`src/rtl/pc_unit.sv`:
```
// Program-counter unit: PC register, sequential incrementer, prioritised
// next-PC selection and a circular return-address stack for call/return.
module pc_unit #(
  parameter int unsigned      WIDTH      = 32,
  parameter int unsigned      INC        = 4,
  parameter int unsigned      ALIGN_BITS = 2,
  parameter logic [WIDTH-1:0] RESET_VEC  = '0,
  parameter logic [WIDTH-1:0] TRAP_VEC   = WIDTH'('h80),
  parameter int unsigned      RAS_DEPTH  = 4
) (
  input  logic             clk,
  input  logic             rst_n,
  input  logic             stall_i,
  input  logic             br_taken_i,
  input  logic [WIDTH-1:0] br_target_i,
  input  logic             jmp_i,
  input  logic             call_i,
  input  logic [WIDTH-1:0] jmp_target_i,
  input  logic             ret_i,
  input  logic             trap_i,
  output logic [WIDTH-1:0] pc_o,
  output logic [WIDTH-1:0] pc_next_o,
  output logic             ras_empty_o,
  output logic             ras_full_o,
  output logic             ras_uflow_o
);

  localparam int unsigned      PTR_W      = (RAS_DEPTH > 1) ? $clog2(RAS_DEPTH) : 1;
  localparam int unsigned      CNT_W      = $clog2(RAS_DEPTH + 1);
  localparam logic [WIDTH-1:0] INC_V      = WIDTH'(INC);
  localparam logic [WIDTH-1:0] ALIGN_MASK = {WIDTH{1'b1}} << ALIGN_BITS;
  localparam logic [PTR_W-1:0] PTR_LAST   = PTR_W'(RAS_DEPTH - 1);
  localparam logic [CNT_W-1:0] CNT_FULL   = CNT_W'(RAS_DEPTH);

  // One action per cycle, already resolved by priority.
  typedef enum logic [2:0] {
    ACT_SEQ,
    ACT_BR,
    ACT_JMP,
    ACT_CALL,
    ACT_RET,
    ACT_UFLOW,
    ACT_HOLD,
    ACT_TRAP
  } act_e;

  act_e             act;
  logic [WIDTH-1:0] pc_q, pc_d;
  logic [WIDTH-1:0] pc_inc;
  logic [PTR_W-1:0] top_q, top_d;
  logic [CNT_W-1:0] cnt_q, cnt_d;
  logic             empty_q, full_q;
  logic             uflow_q, uflow_d;
  logic             push_en;
  logic [WIDTH-1:0] ras_mem_q [RAS_DEPTH];

  function automatic logic [PTR_W-1:0] ptr_inc(input logic [PTR_W-1:0] p);
    return (p == PTR_LAST) ? '0 : p + PTR_W'(1);
  endfunction

  function automatic logic [PTR_W-1:0] ptr_dec(input logic [PTR_W-1:0] p);
    return (p == '0) ? PTR_LAST : p - PTR_W'(1);
  endfunction

  function automatic logic [WIDTH-1:0] align(input logic [WIDTH-1:0] t);
    return t & ALIGN_MASK;
  endfunction

  assign pc_inc = pc_q + INC_V;

  always_comb begin
    act = ACT_SEQ;
    if (trap_i)                act = ACT_TRAP;
    else if (stall_i)          act = ACT_HOLD;
    else if (ret_i)            act = (cnt_q == '0) ? ACT_UFLOW : ACT_RET;
    else if (call_i)           act = ACT_CALL;
    else if (jmp_i)            act = ACT_JMP;
    else if (br_taken_i)       act = ACT_BR;
  end

  // NOTE: every signal driven here gets a default first, so no path through
  // the case can leave one unassigned and infer a latch.
  always_comb begin
    pc_d    = pc_q;
    top_d   = top_q;
    cnt_d   = cnt_q;
    uflow_d = 1'b0;
    push_en = 1'b0;
    unique case (act)
      ACT_TRAP:  pc_d = TRAP_VEC;
      ACT_HOLD:  pc_d = pc_q;
      ACT_RET: begin
        pc_d  = ras_mem_q[top_q];
        top_d = ptr_dec(top_q);
        cnt_d = cnt_q - CNT_W'(1);
      end
      ACT_UFLOW: begin
        pc_d    = TRAP_VEC;
        uflow_d = 1'b1;
      end
      ACT_CALL: begin
        // A full stack wraps onto its oldest slot; the count saturates.
        pc_d    = align(jmp_target_i);
        top_d   = ptr_inc(top_q);
        push_en = 1'b1;
        if (cnt_q != CNT_FULL) cnt_d = cnt_q + CNT_W'(1);
      end
      ACT_JMP:   pc_d = align(jmp_target_i);
      ACT_BR:    pc_d = align(br_target_i);
      default:   pc_d = pc_inc;
    endcase
  end

  // NOTE: state registers use non-blocking assignments so every flop samples
  // the pre-edge values regardless of process ordering.
  always_ff @(posedge clk or negedge rst_n) begin
    if (!rst_n) begin
      pc_q    <= RESET_VEC;
      top_q   <= '0;
      cnt_q   <= '0;
      empty_q <= 1'b1;
      full_q  <= 1'b0;
      uflow_q <= 1'b0;
    end else begin
      pc_q    <= pc_d;
      top_q   <= top_d;
      cnt_q   <= cnt_d;
      empty_q <= (cnt_d == '0);
      full_q  <= (cnt_d == CNT_FULL);
      uflow_q <= uflow_d;
    end
  end

  // NOTE: the stack storage has no reset; validity is tracked by cnt_q alone,
  // which keeps the array a plain register file.
  always_ff @(posedge clk) begin
    if (push_en) ras_mem_q[top_d] <= pc_inc;
  end

  assign pc_o        = pc_q;
  assign pc_next_o   = pc_d;
  assign ras_empty_o = empty_q;
  assign ras_full_o  = full_q;
  assign ras_uflow_o = uflow_q;

endmodule

```
`config.mk`:
```
export PLATFORM = asap7
export DESIGN_NAME = pc_unit
export DESIGN_NICKNAME = d
export VERILOG_FILES = /design/src/rtl/pc_unit.sv
export SDC_FILE = /design/constraint.sdc
export NUM_CORES = 1
export LEC_CHECK = 0
export BUFFER_PORTS_ARGS = -buffer_cell BUFx2_ASAP7_75t_R
export CAP_MARGIN = 20
export CORE_UTILIZATION = 46
export CORNER = TC
export CTS_BUF_LIST = BUFx8_ASAP7_75t_R
export DETAILED_ROUTE_END_ITERATION = 10
export GPL_TIMING_DRIVEN = 0
export HOLD_SLACK_MARGIN = 12.0
export PLACE_DENSITY = 0.78
export SETUP_SLACK_MARGIN = 10.0
export SLEW_MARGIN = 30
export SYNTH_ARGS = -nofsm -noshare
export SYNTH_HDL_FRONTEND = slang
export SYNTH_SLANG_ARGS = --single-unit
```
`constraint.sdc`:
```
# times in ps, capacitances in fF
create_clock -name clk -period 539 [get_ports clk]
set_input_delay 107.8 -clock clk [delete_from_list [all_inputs] [get_ports clk]]
set_output_delay 107.8 -clock clk [all_outputs]
set_load 1 [all_outputs]
```
==> results of run 1 <==
==> state kept, by name (all words and copies together) (netlist names) <==
name,cells
ras_full_o,1
ras_mem_q,128
pc_o,32
cnt_q,3
ras_uflow_o,1
top_q,2
ras_empty_o,1
==> per-stage QoR <==
stage,utilization,power [mW],setup slack (ps),hold slack (ps)
2_1_floorplan,-,1.28,109,63.6
3_3_place_gp,0.523,1.40,40.6,64.9
3_5_place_dp,0.523,1.41,43.1,64.9
4_1_cts,0.544,1.66,9.16,62.7
5_1_grt,0.551,1.72,1.74,34.9
6_report,0.551,1.68,10.7,37.2
==> cell usage after synthesis <==
cell and n:
AND2x2 60, DFFHQNx1 128, AO32x1 2, NOR2x1 83, DFFASRHQNx1 40, XOR2x2 1
OAI21x1 8, NOR3x1 2, AO22x1 1, INVx1 108, AOI21x1 2, XNOR2x2 23
AND5x1 1, BUFx3 1, BUFx2 67, AO222x2 27, OR2x2 11, NAND2x1 61
OA211x2 40, AO221x1 25, OA21x2 30, OR3x1 17, AO21x1 173, BUFx6f 3
TIEHIx1 1, AND3x1 14, OR5x1 7, AOI22x1 1, OR4x1 15
==> power by group through the flow <==
stage,Combinational (mW),Clock [mW],Sequential (mW)
final,0.722,0.258,0.695
after global routing,0.752,0.268,0.702
after CTS,0.706,0.257,0.696
after detailed placement,0.698,0,0.708
after global placement,0.693,0,0.707
after floorplan,0.577,0,0.699
==> cell usage in the layout, fill, tap and decap left out, types with 2 or more instances in the layout <==
cell | Yosys | layout
BUFx2 | 67 | 193
INVx4 | 0 | 4
DFFASRHQNx1 | 40 | 40
XNOR2x2 | 23 | 23
OR4x1 | 15 | 14
INVx3 | 0 | 5
AO221x1 | 25 | 25
OA21x2 | 30 | 30
OR2x2 | 11 | 11
AND3x1 | 14 | 14
BUFx8 | 0 | 17
AO21x1 | 173 | 173
AO222x2 | 27 | 27
BUFx3 | 1 | 33
OAI21x1 | 8 | 8
BUFx12f | 0 | 2
INVx1 | 108 | 111
NOR3x1 | 2 | 2
OA211x2 | 40 | 40
OR3x1 | 17 | 17
DFFHQNx1 | 128 | 128
NAND2x1 | 61 | 61
BUFx6f | 3 | 6
AOI21x1 | 2 | 2
AND2x2 | 60 | 59
AO32x1 | 2 | 2
TIEHIx1 | 1 | 40
NOR2x1 | 83 | 82
OR5x1 | 7 | 7
==> logic make-up (layout without fill, tap and decap cells) <==
group                     Yosys count  after routing  synth area share
AOI/OAI and AO/OA                 309            309             0.266
xor gates and xnor gates           24             24            0.0311
buffers and inverters             179            373            0.0819
DFF                               168            168             0.424
other                               1             40          0.000354
and+or+nand+nor                   271            271             0.196
==> layout make-up <==
cell class / instances / share of cell area
Multi-Input combinational cell: 604 / 0.419
Sequential cell: 168 / 0.359
Timing Repair Buffer: 163 / 0.0886
Buffer: 71 / 0.0370
Inverter: 108 / 0.0323
Tap cell: 120 / 0.0240
Clock buffer: 17 / 0.0204
Tie cell: 40 / 0.0120
Clock inverter: 14 / 0.00729
==> worst max-delay path by stage <==
stage,from,endpoint,slack (ps),cells after the start
floorplan,pc_o[2],pc_next_o[31],109,8
global placement,stall_i,pc_next_o[29],41,7
detailed placement,stall_i,pc_next_o[29],43,7
CTS,pc_o[2],pc_next_o[28],9,9
global route,pc_o[2],pc_next_o[27],2,9
finish,pc_o[2],pc_next_o[22],11,9
==> repair_timing <==
action                                  4_1_cts  5_1_grt
resized for setup                             2       11
cloned                                        0        0
setup buffers                                14       13
hold endpoints to repair                      0        0
endpoints found under the setup margin       12       14
pin swaps                                     6       25
==> per-layer routing <==
layer  GRT usage  up-vias
M5        0.0199        2
M3         0.229      790
M2         0.287     5455
M6             0        0
M4        0.0354       94
M1             -     3661
M7             0        -
==> worst register-to-register path, delay by kind of cell, from the launching register on <==
kind | cells | stage delay (ps)
and+or+nand+nor | 3 | 132
buffers and inverters | 4 | 98
DFF | 1 | 61
xor gates and xnor gates | 1 | 35
AOI/OAI and AO/OA | 1 | 23
==> flow_summary.yaml, run 1 <==
layout:
  multi_input_area_um2: 61.2
  drive_gt1_frac: 0.385
  stdcell_area_um2: 146
  fillers: 1401
  area_growth_pct: 18.0
  num_antenna_cells: 0
  nets: 1245
  regArea_um2: 52.5
  instances_no_fill: 1305
clock_network:
  clk_path_buf_depth: 2
  holdBufCountCts: 0
  ctsHtreeMaxLevel: 4
  cts_root_buf: "BUFx8"
  cts_tree: "built"
  clk_pin_slew_ps: 19
  numCtsBuffers: 17
  cts_sinks: 168
  clk_latency_ps: 67
timing:
  period_minus_slack_ps: 528
  final.setup_skew_ps: 5.93
  setup_viol: 0
  max_slew_margin: 0.750
  period_share: 0.980
  clock.fmax_mhz: 1890
  tightestPinTransition_ps: 80.0
  fin_tns_setup_ps: 0
  finalHoldViolations: 0
  rsz0062_at_grt: "yes"
  drv_slew: 0
worst_setup_path:
  cp-end-kind: "output port"
  critPathSlowestCell: "DFFASRHQNx1"
  path_buf_inv: 4
  worst_ep_required_time_ps: 431
  startpoint_type: "flop"
  cp_common_cell: "BUFx6f"
  r2r_setup_slack_ps: 177
  r2r_cells: 9
  reg2reg_from: "pc_o[2]"
  critical-path-max-stage-delay_ps: 61
  path_cells: "BUFx6f -> OR5x1 -> BUFx3 -> OR4x2 -> BUFx6f -> NOR2x2 -> XNOR2x2 -> AO221x1 -> BUFx2"
  path_max_fanout: 6
  worstPathArrival_ps: 420
  worstReg2RegEnd: "ras_mem_q[1][31]"
  path_class: "reg -> out"
  crit_family: "simple AND/OR/NAND/NOR gates"
placement:
  dpl_cell_area_um2: 139
  io_buffers: 134
  dp_cells: 1245
  hpwl_um: 2400
  gp_congestion: 0.583
status:
  status: "completed"
floorplan:
  start_util: 0.467
  io_pins: 139
  die_w_um: 18.4
  row_count: 60
  die-height_um: 18.4
  die-area_um2: 339
  core_area_um2: 265
power:
  power.share.combinational: 0.431
  leakagePower_nw: 129
  irDropWorstVdd_v: 0.00458
  power_density_mw_per_mm2: 11500
  pwr-share-seq: 0.415
  clockPowerShare: 0.154
  power.switching_mw: 0.580
  p_int_mw: 1.10
  netSwitchingFraction: 0.346
route:
  drtAntennaViolNets: 0
  avgViaCountPerCell: 7.66
  totalWireLength_um: 3380
  drt_iter0_markers: 203
  dr_wl_m3_um: 1590
  via_count: 10002
  drc: 0
  wirelength_m2_um: 1280
  wl_m4_um: 433
  post_drt_wl_per_cell_um: 2.59
  first_pass_iters: 4
logic_synthesis:
  ys_seq_elements: 168
  yosysTopAreaCell: "DFFHQNx1"
  synth_cell_types: 29
  synth_warnings: 1
  synth_area_um2: 124
  synth_top_cell_area_share: 0.302
  netlist_instances: 952
  syn_avg_cell_area_um2: 0.130
  yosysSeqAreaShare: 0.424
  yosys-top-cells-area: "DFFHQNx1 30%, DFFASRHQNx1 12%, AO21x1 12%"
global_routing:
  grt-ovfl-total: 0
  track_usage: 0.117
  grt_max_degree: 41
  grt_pass1_wl_um: 4920
  grt_pass1_vias: 8748
min_path:
  min_path_type: "in -> async"
job:
  cap_violations: 0
(Power assumes the default switching activity.)
==> run 2: changes to the inputs <==
MAX_ROUTING_LAYER = M5   (was not set)
==> run 2 against run 1 <==
  * Critical path depth unchanged
  * Via count shrank 0.60%
  * Maximum frequency is essentially flat
  * Non-clock buffer count did not move
  * Cell area is the same
  * Core utilization did not move
  * Clock-buffer cell count did not move
  * Clock skew is 0.25 ps lower
  * Sequential power is essentially flat
==> flow_summary.yaml, run 2 (same netlist as run 1, synthesis figures left out) <==
clock_network:
  clk_latency_ps: 66
  clk_path_buf_depth: 2
  cts_sinks: 168
  ctsHtreeMaxLevel: 4
  cts_tree: "built"
  cts_root_buf: "BUFx8"
  numCtsBuffers: 17
  holdBufCountCts: 0
  clk_pin_slew_ps: 18
route:
  totalWireLength_um: 3380
  first_pass_iters: 5
  drc: 0
  post_drt_wl_per_cell_um: 2.59
  drtAntennaViolNets: 0
  drt_iter0_markers: 221
  via_count: 9942
  avgViaCountPerCell: 7.62
layout:
  num_antenna_cells: 0
  instances_no_fill: 1305
  fillers: 1401
  stdcell_area_um2: 146
  final_common_cell: "BUFx2"
  top_register: "ras_mem_q"
  mostFrequentLayoutCells: "193 x BUFx2, 173 x AO21x1, 128 x DFFHQNx1"
  drive_gt1_frac: 0.385
  area_growth_pct: 18.0
  nets: 1245
  largest_reg_flops: 128
min_path:
  min_path_type: "in -> async"
placement:
  io_buffers: 134
  gp_congestion: 0.644
  hpwl_um: 2400
  place_ws_ps: 43.1
  dpl_cell_area_um2: 139
  dp_cells: 1245
floorplan:
  io_pins: 139
  die-area_um2: 339
  die_w_um: 18.4
  core_area_um2: 265
  die-height_um: 18.4
  row_count: 60
  start_util: 0.467
worst_setup_path:
  critPathSlowestCell: "DFFASRHQNx1"
  critical-path-max-stage-delay_ps: 61
  cp-end-kind: "output port"
  path_buf_inv: 4
  worstReg2RegEnd: "ras_mem_q[1][31]"
  crit_family: "simple AND/OR/NAND/NOR gates"
  worst_ep_required_time_ps: 431
  path_class: "reg -> out"
  r2r_cells: 9
  startpoint_type: "flop"
  worstPathArrival_ps: 420
  reg2reg_from: "pc_o[2]"
  path_max_fanout: 4
  path_cells: "BUFx6f -> OR5x1 -> BUFx3 -> OR4x2 -> BUFx6f -> OR3x1 -> XNOR2x2 -> AO221x1 -> BUFx3"
  r2r_setup_slack_ps: 176
timing:
  period_share: 0.980
  max_slew_margin: 0.744
  fin_tns_setup_ps: 0
  drv_slew: 0
  tightestPinTransition_ps: 81.9
  period_minus_slack_ps: 528
  final.setup_skew_ps: 5.68
  fin_ws_ps: 10.9
  finalHoldViolations: 0
  clock.fmax_mhz: 1890
  setup_viol: 0
  rsz0062_at_grt: "yes"
global_routing:
  grt_pass1_wl_um: 4920
  grtUsagem4: 0.0299
  m2_usage: 0.291
  gr-usage-m3: 0.229
  top_usage_layer: "M2"
  grt-ovfl-total: 0
  grt_pass1_vias: 8721
  grt_max_degree: 41
  track_usage: 0.152
job:
  cap_violations: 0
power:
  finalPower_mw: 1.68
  irDropWorstVdd_v: 0.00460
  leakagePower_nw: 129
  power_density_mw_per_mm2: 11500
status:
  status: "completed"
## run 2: cell counts in the layout (fill, tap and decap cells not counted)
Identical to the previous run, type by type.
## run 2: cell type report
cell class / count / area [um^2] / share of cell area
clock buffers: 17 / 2.97 / 0.0204
flip-flops and latches: 168 / 52.5 / 0.359
inverters: 108 / 4.72 / 0.0323
multi-input cells: 604 / 61.2 / 0.419
repair buffers: 163 / 12.9 / 0.0886
plain buffers: 71 / 5.41 / 0.0370
well taps: 120 / 3.50 / 0.0240
tie cells: 40 / 1.75 / 0.0120
clock inverters: 14 / 1.06 / 0.00729
## run 2: power by group
part           leakage (nW)  internal (mW)  switching [mW]
clock                  5.21          0.117           0.141
combinational          88.9          0.382           0.341
sequential             35.1          0.597          0.0982
total                   129           1.10           0.580
## run 2: through the flow
step / utilization / hold slack, ps
after detailed placement: 0.523 / 64.9
after global routing: 0.551 / 34.9
after floorplan: - / 63.6
final: 0.551 / 38.4
after global placement: 0.523 / 64.9
after CTS: 0.544 / 62.7
## run 2: timing repair
| item | in CTS | in global routing |
|---|---|---|
| setup buffers | 14 | 13 |
| pin swaps | 6 | 25 |
| gates resized for setup | 2 | 11 |
| setup endpoints to repair | 12 | 14 |
## run 2: per-layer routing
layer	share of wire	routed length [um]
M7	0	0
M6	0	0
M5	0.020	68
M4	0.12	395
M3	0.47	1600
M2	0.39	1330
## run 2: worst max-delay path by stage
stage                  from       endpoint  slack, ps  depth (start not counted)
finish              pc_o[2]  pc_next_o[27]         11                          9
CTS                 pc_o[2]  pc_next_o[28]          9                          9
detailed placement  stall_i  pc_next_o[29]         43                          7
global placement    stall_i  pc_next_o[29]         41                          7
floorplan           pc_o[2]  pc_next_o[31]        109                          8
global route        pc_o[2]  pc_next_o[27]          2                          9
## run 2: worst reg2reg max path: cells and delay by family (launching register included)
family	cells	stage delay [ps]
AOI/OAI and AO/OA	1	23
xor gates and xnor gates	1	35
buffers and inverters	4	98
DFF	1	61
and+or+nand+nor	3	133
==> run 3: changes to the inputs <==
CORE_UTILIZATION = 35   (was 46)
PLACE_DENSITY = 0.65   (was 0.78)
==> run 3 against run 2 <==
  * Register-to-register slack worse by 20 ps
  * Power up 1.7%
  * Cell count up 1.3%
  * Worst hold slack worse by 3.1 ps
  * Worst setup slack worse by 8.0 ps
  * Core utilization down 13 points
  * Global-route usage down 2.3 points
  * Critical endpoint is now pc_next_o[23]
  * Largest power group unchanged
==> flow_summary.yaml, run 3 (same netlist as run 1, synthesis figures left out) <==
status:
  status: "completed"
layout:
  final_common_cell: "BUFx2"
  regArea_um2: 52.5
  drive_gt1_frac: 0.386
  fin_util: 0.423
  area_growth_pct: 19.4
  fillers: 1754
  largest_reg_flops: 128
  mostFrequentLayoutCells: "191 x BUFx2, 173 x AO21x1, 128 x DFFHQNx1"
  num_antenna_cells: 0
  top_register: "ras_mem_q"
  nets: 1243
  multi_input_area_um2: 61.2
placement:
  place_ws_ps: 33.6
  gp_congestion: 0.639
  io_buffers: 134
  hpwl_um: 2570
power:
  leakagePower_nw: 129
  power_density_mw_per_mm2: 11600
  irDropWorstVdd_v: 0.00307
  p_int_mw: 1.11
  pwr-share-seq: 0.407
  power.switching_mw: 0.599
  clockPowerShare: 0.168
  power.share.combinational: 0.425
  netSwitchingFraction: 0.351
  finalPower_mw: 1.71
clock_network:
  clk_pin_slew_ps: 22
  cts_root_buf: "BUFx8"
  ctsHtreeMaxLevel: 4
  cts_tree: "built"
  clk_path_buf_depth: 2
  cts_sinks: 168
  numCtsBuffers: 17
  clk_latency_ps: 67
route:
  drtAntennaViolNets: 0
  drc: 0
  first_pass_iters: 4
  avgViaCountPerCell: 7.51
  via_count: 9933
  post_drt_wl_per_cell_um: 2.73
  drt_iter0_markers: 271
  totalWireLength_um: 3620
floorplan:
  die-area_um2: 433
  start_util: 0.354
  row_count: 69
  io_pins: 139
  core_area_um2: 349
  die_w_um: 20.8
  die-height_um: 20.8
worst_setup_path:
  path_cells: "BUFx6f -> OR5x1 -> BUFx3 -> OR4x2 -> BUFx6f -> OR3x1 -> XNOR2x2 -> AO221x1 -> BUFx3"
  path_class: "reg -> out"
  crit_family: "simple AND/OR/NAND/NOR gates"
  worstPathArrival_ps: 428
  path_max_fanout: 6
  critPathSlowestCell: "DFFASRHQNx1"
  critical-path-max-stage-delay_ps: 63
  path_buf_inv: 4
  cp.depth: 9
  cp-end-kind: "output port"
  worst_ep_required_time_ps: 431
  startpoint_type: "flop"
  r2r_cells: 11
  r2r_setup_slack_ps: 157
global_routing:
  gr-usage-m3: 0.196
  m2_usage: 0.240
  grtUsagem4: 0.0262
  grt_pass1_vias: 8972
  grt_pass1_wl_um: 5180
  grt_max_degree: 41
  track_usage: 0.129
  top_usage_layer: "M2"
  grt-ovfl-total: 0
timing:
  final.setup_skew_ps: 6.62
  max_slew_margin: 0.764
  clock.fmax_mhz: 1870
  drv_slew: 0
  setup_viol: 0
  finalHoldViolations: 0
  fin_ws_ps: 2.93
  rsz0062_at_grt: "yes"
  period_minus_slack_ps: 536
  timing.hold.ws_ps: 35.3
  period_share: 0.995
  tightestPinTransition_ps: 75.5
min_path:
  min_path_type: "in -> async"
job:
  cap_violations: 0
==> run 3: path summary, 6_finish.rpt <==
| path | from | to |
|---|---|---|
| max reg2reg | pc_o[2] | pc_o[31] |
| max in group asynchronous | rst_n | ras_empty_o |
| min in group clk | ret_i | ras_uflow_o |
| max | pc_o[2] | pc_next_o[23] |
| min | rst_n | pc_o[9] |
| min reg2reg | ras_mem_q[0][11] | ras_mem_q[0][11] |
==> run 3: power by group through the flow <==
stage | combinational (mW) | clock [mW] | sequential [mW]
after floorplan | 0.577 | 0 | 0.699
after global placement | 0.699 | 0 | 0.708
after detailed placement | 0.702 | 0 | 0.709
after CTS | 0.713 | 0.288 | 0.695
after global routing | 0.755 | 0.299 | 0.701
final | 0.725 | 0.287 | 0.694
==> run 3: per-layer routing <==
| metal | share of wire | routed length [um] |
|---|---|---|
| M3 | 0.47 | 1690 |
| M4 | 0.088 | 319 |
| M6 | 0 | 0 |
| M7 | 0 | 0 |
| M2 | 0.42 | 1520 |
| M5 | 0.022 | 81 |
==> run 3: metrics by stage <==
stage	setup TNS, ps	cell area, um^2	std cells
floorplan	0	125	991
global placement	0	139	1263
detailed placement	0	139	1263
CTS	0	146	1309
global route	-11.8	148	1322
finish	0	148	1322
==> run 3: worst register-to-register path, stage by stage (launching register included) <==
cell         delay, ps
DFFASRHQNx1         63
BUFx6f              24
OR5x1               43
BUFx3               25
OR3x1               33
BUFx6f              24
OR5x1               57
BUFx3               27
NOR3x1              14
OR3x1               23
BUFx3               19
BUFx3               15
==> run 3: area by class of cell <==
cell class              instances  area share
clock buffers                  18      0.0213
tie cells                      40      0.0118
clock inverters                14      0.0155
flip-flops and latches        168       0.355
well taps                     138      0.0272
inverters                     108      0.0320
plain buffers                  71      0.0367
repair buffers                161      0.0856
multi-input cells             604       0.414
==> run 3: repair_timing <==
action,in CTS,in global routing
pin swaps,9,11
setup buffers,14,11
endpoints found under the setup margin,15,16
resized for setup,5,8
hold buffers,0,0
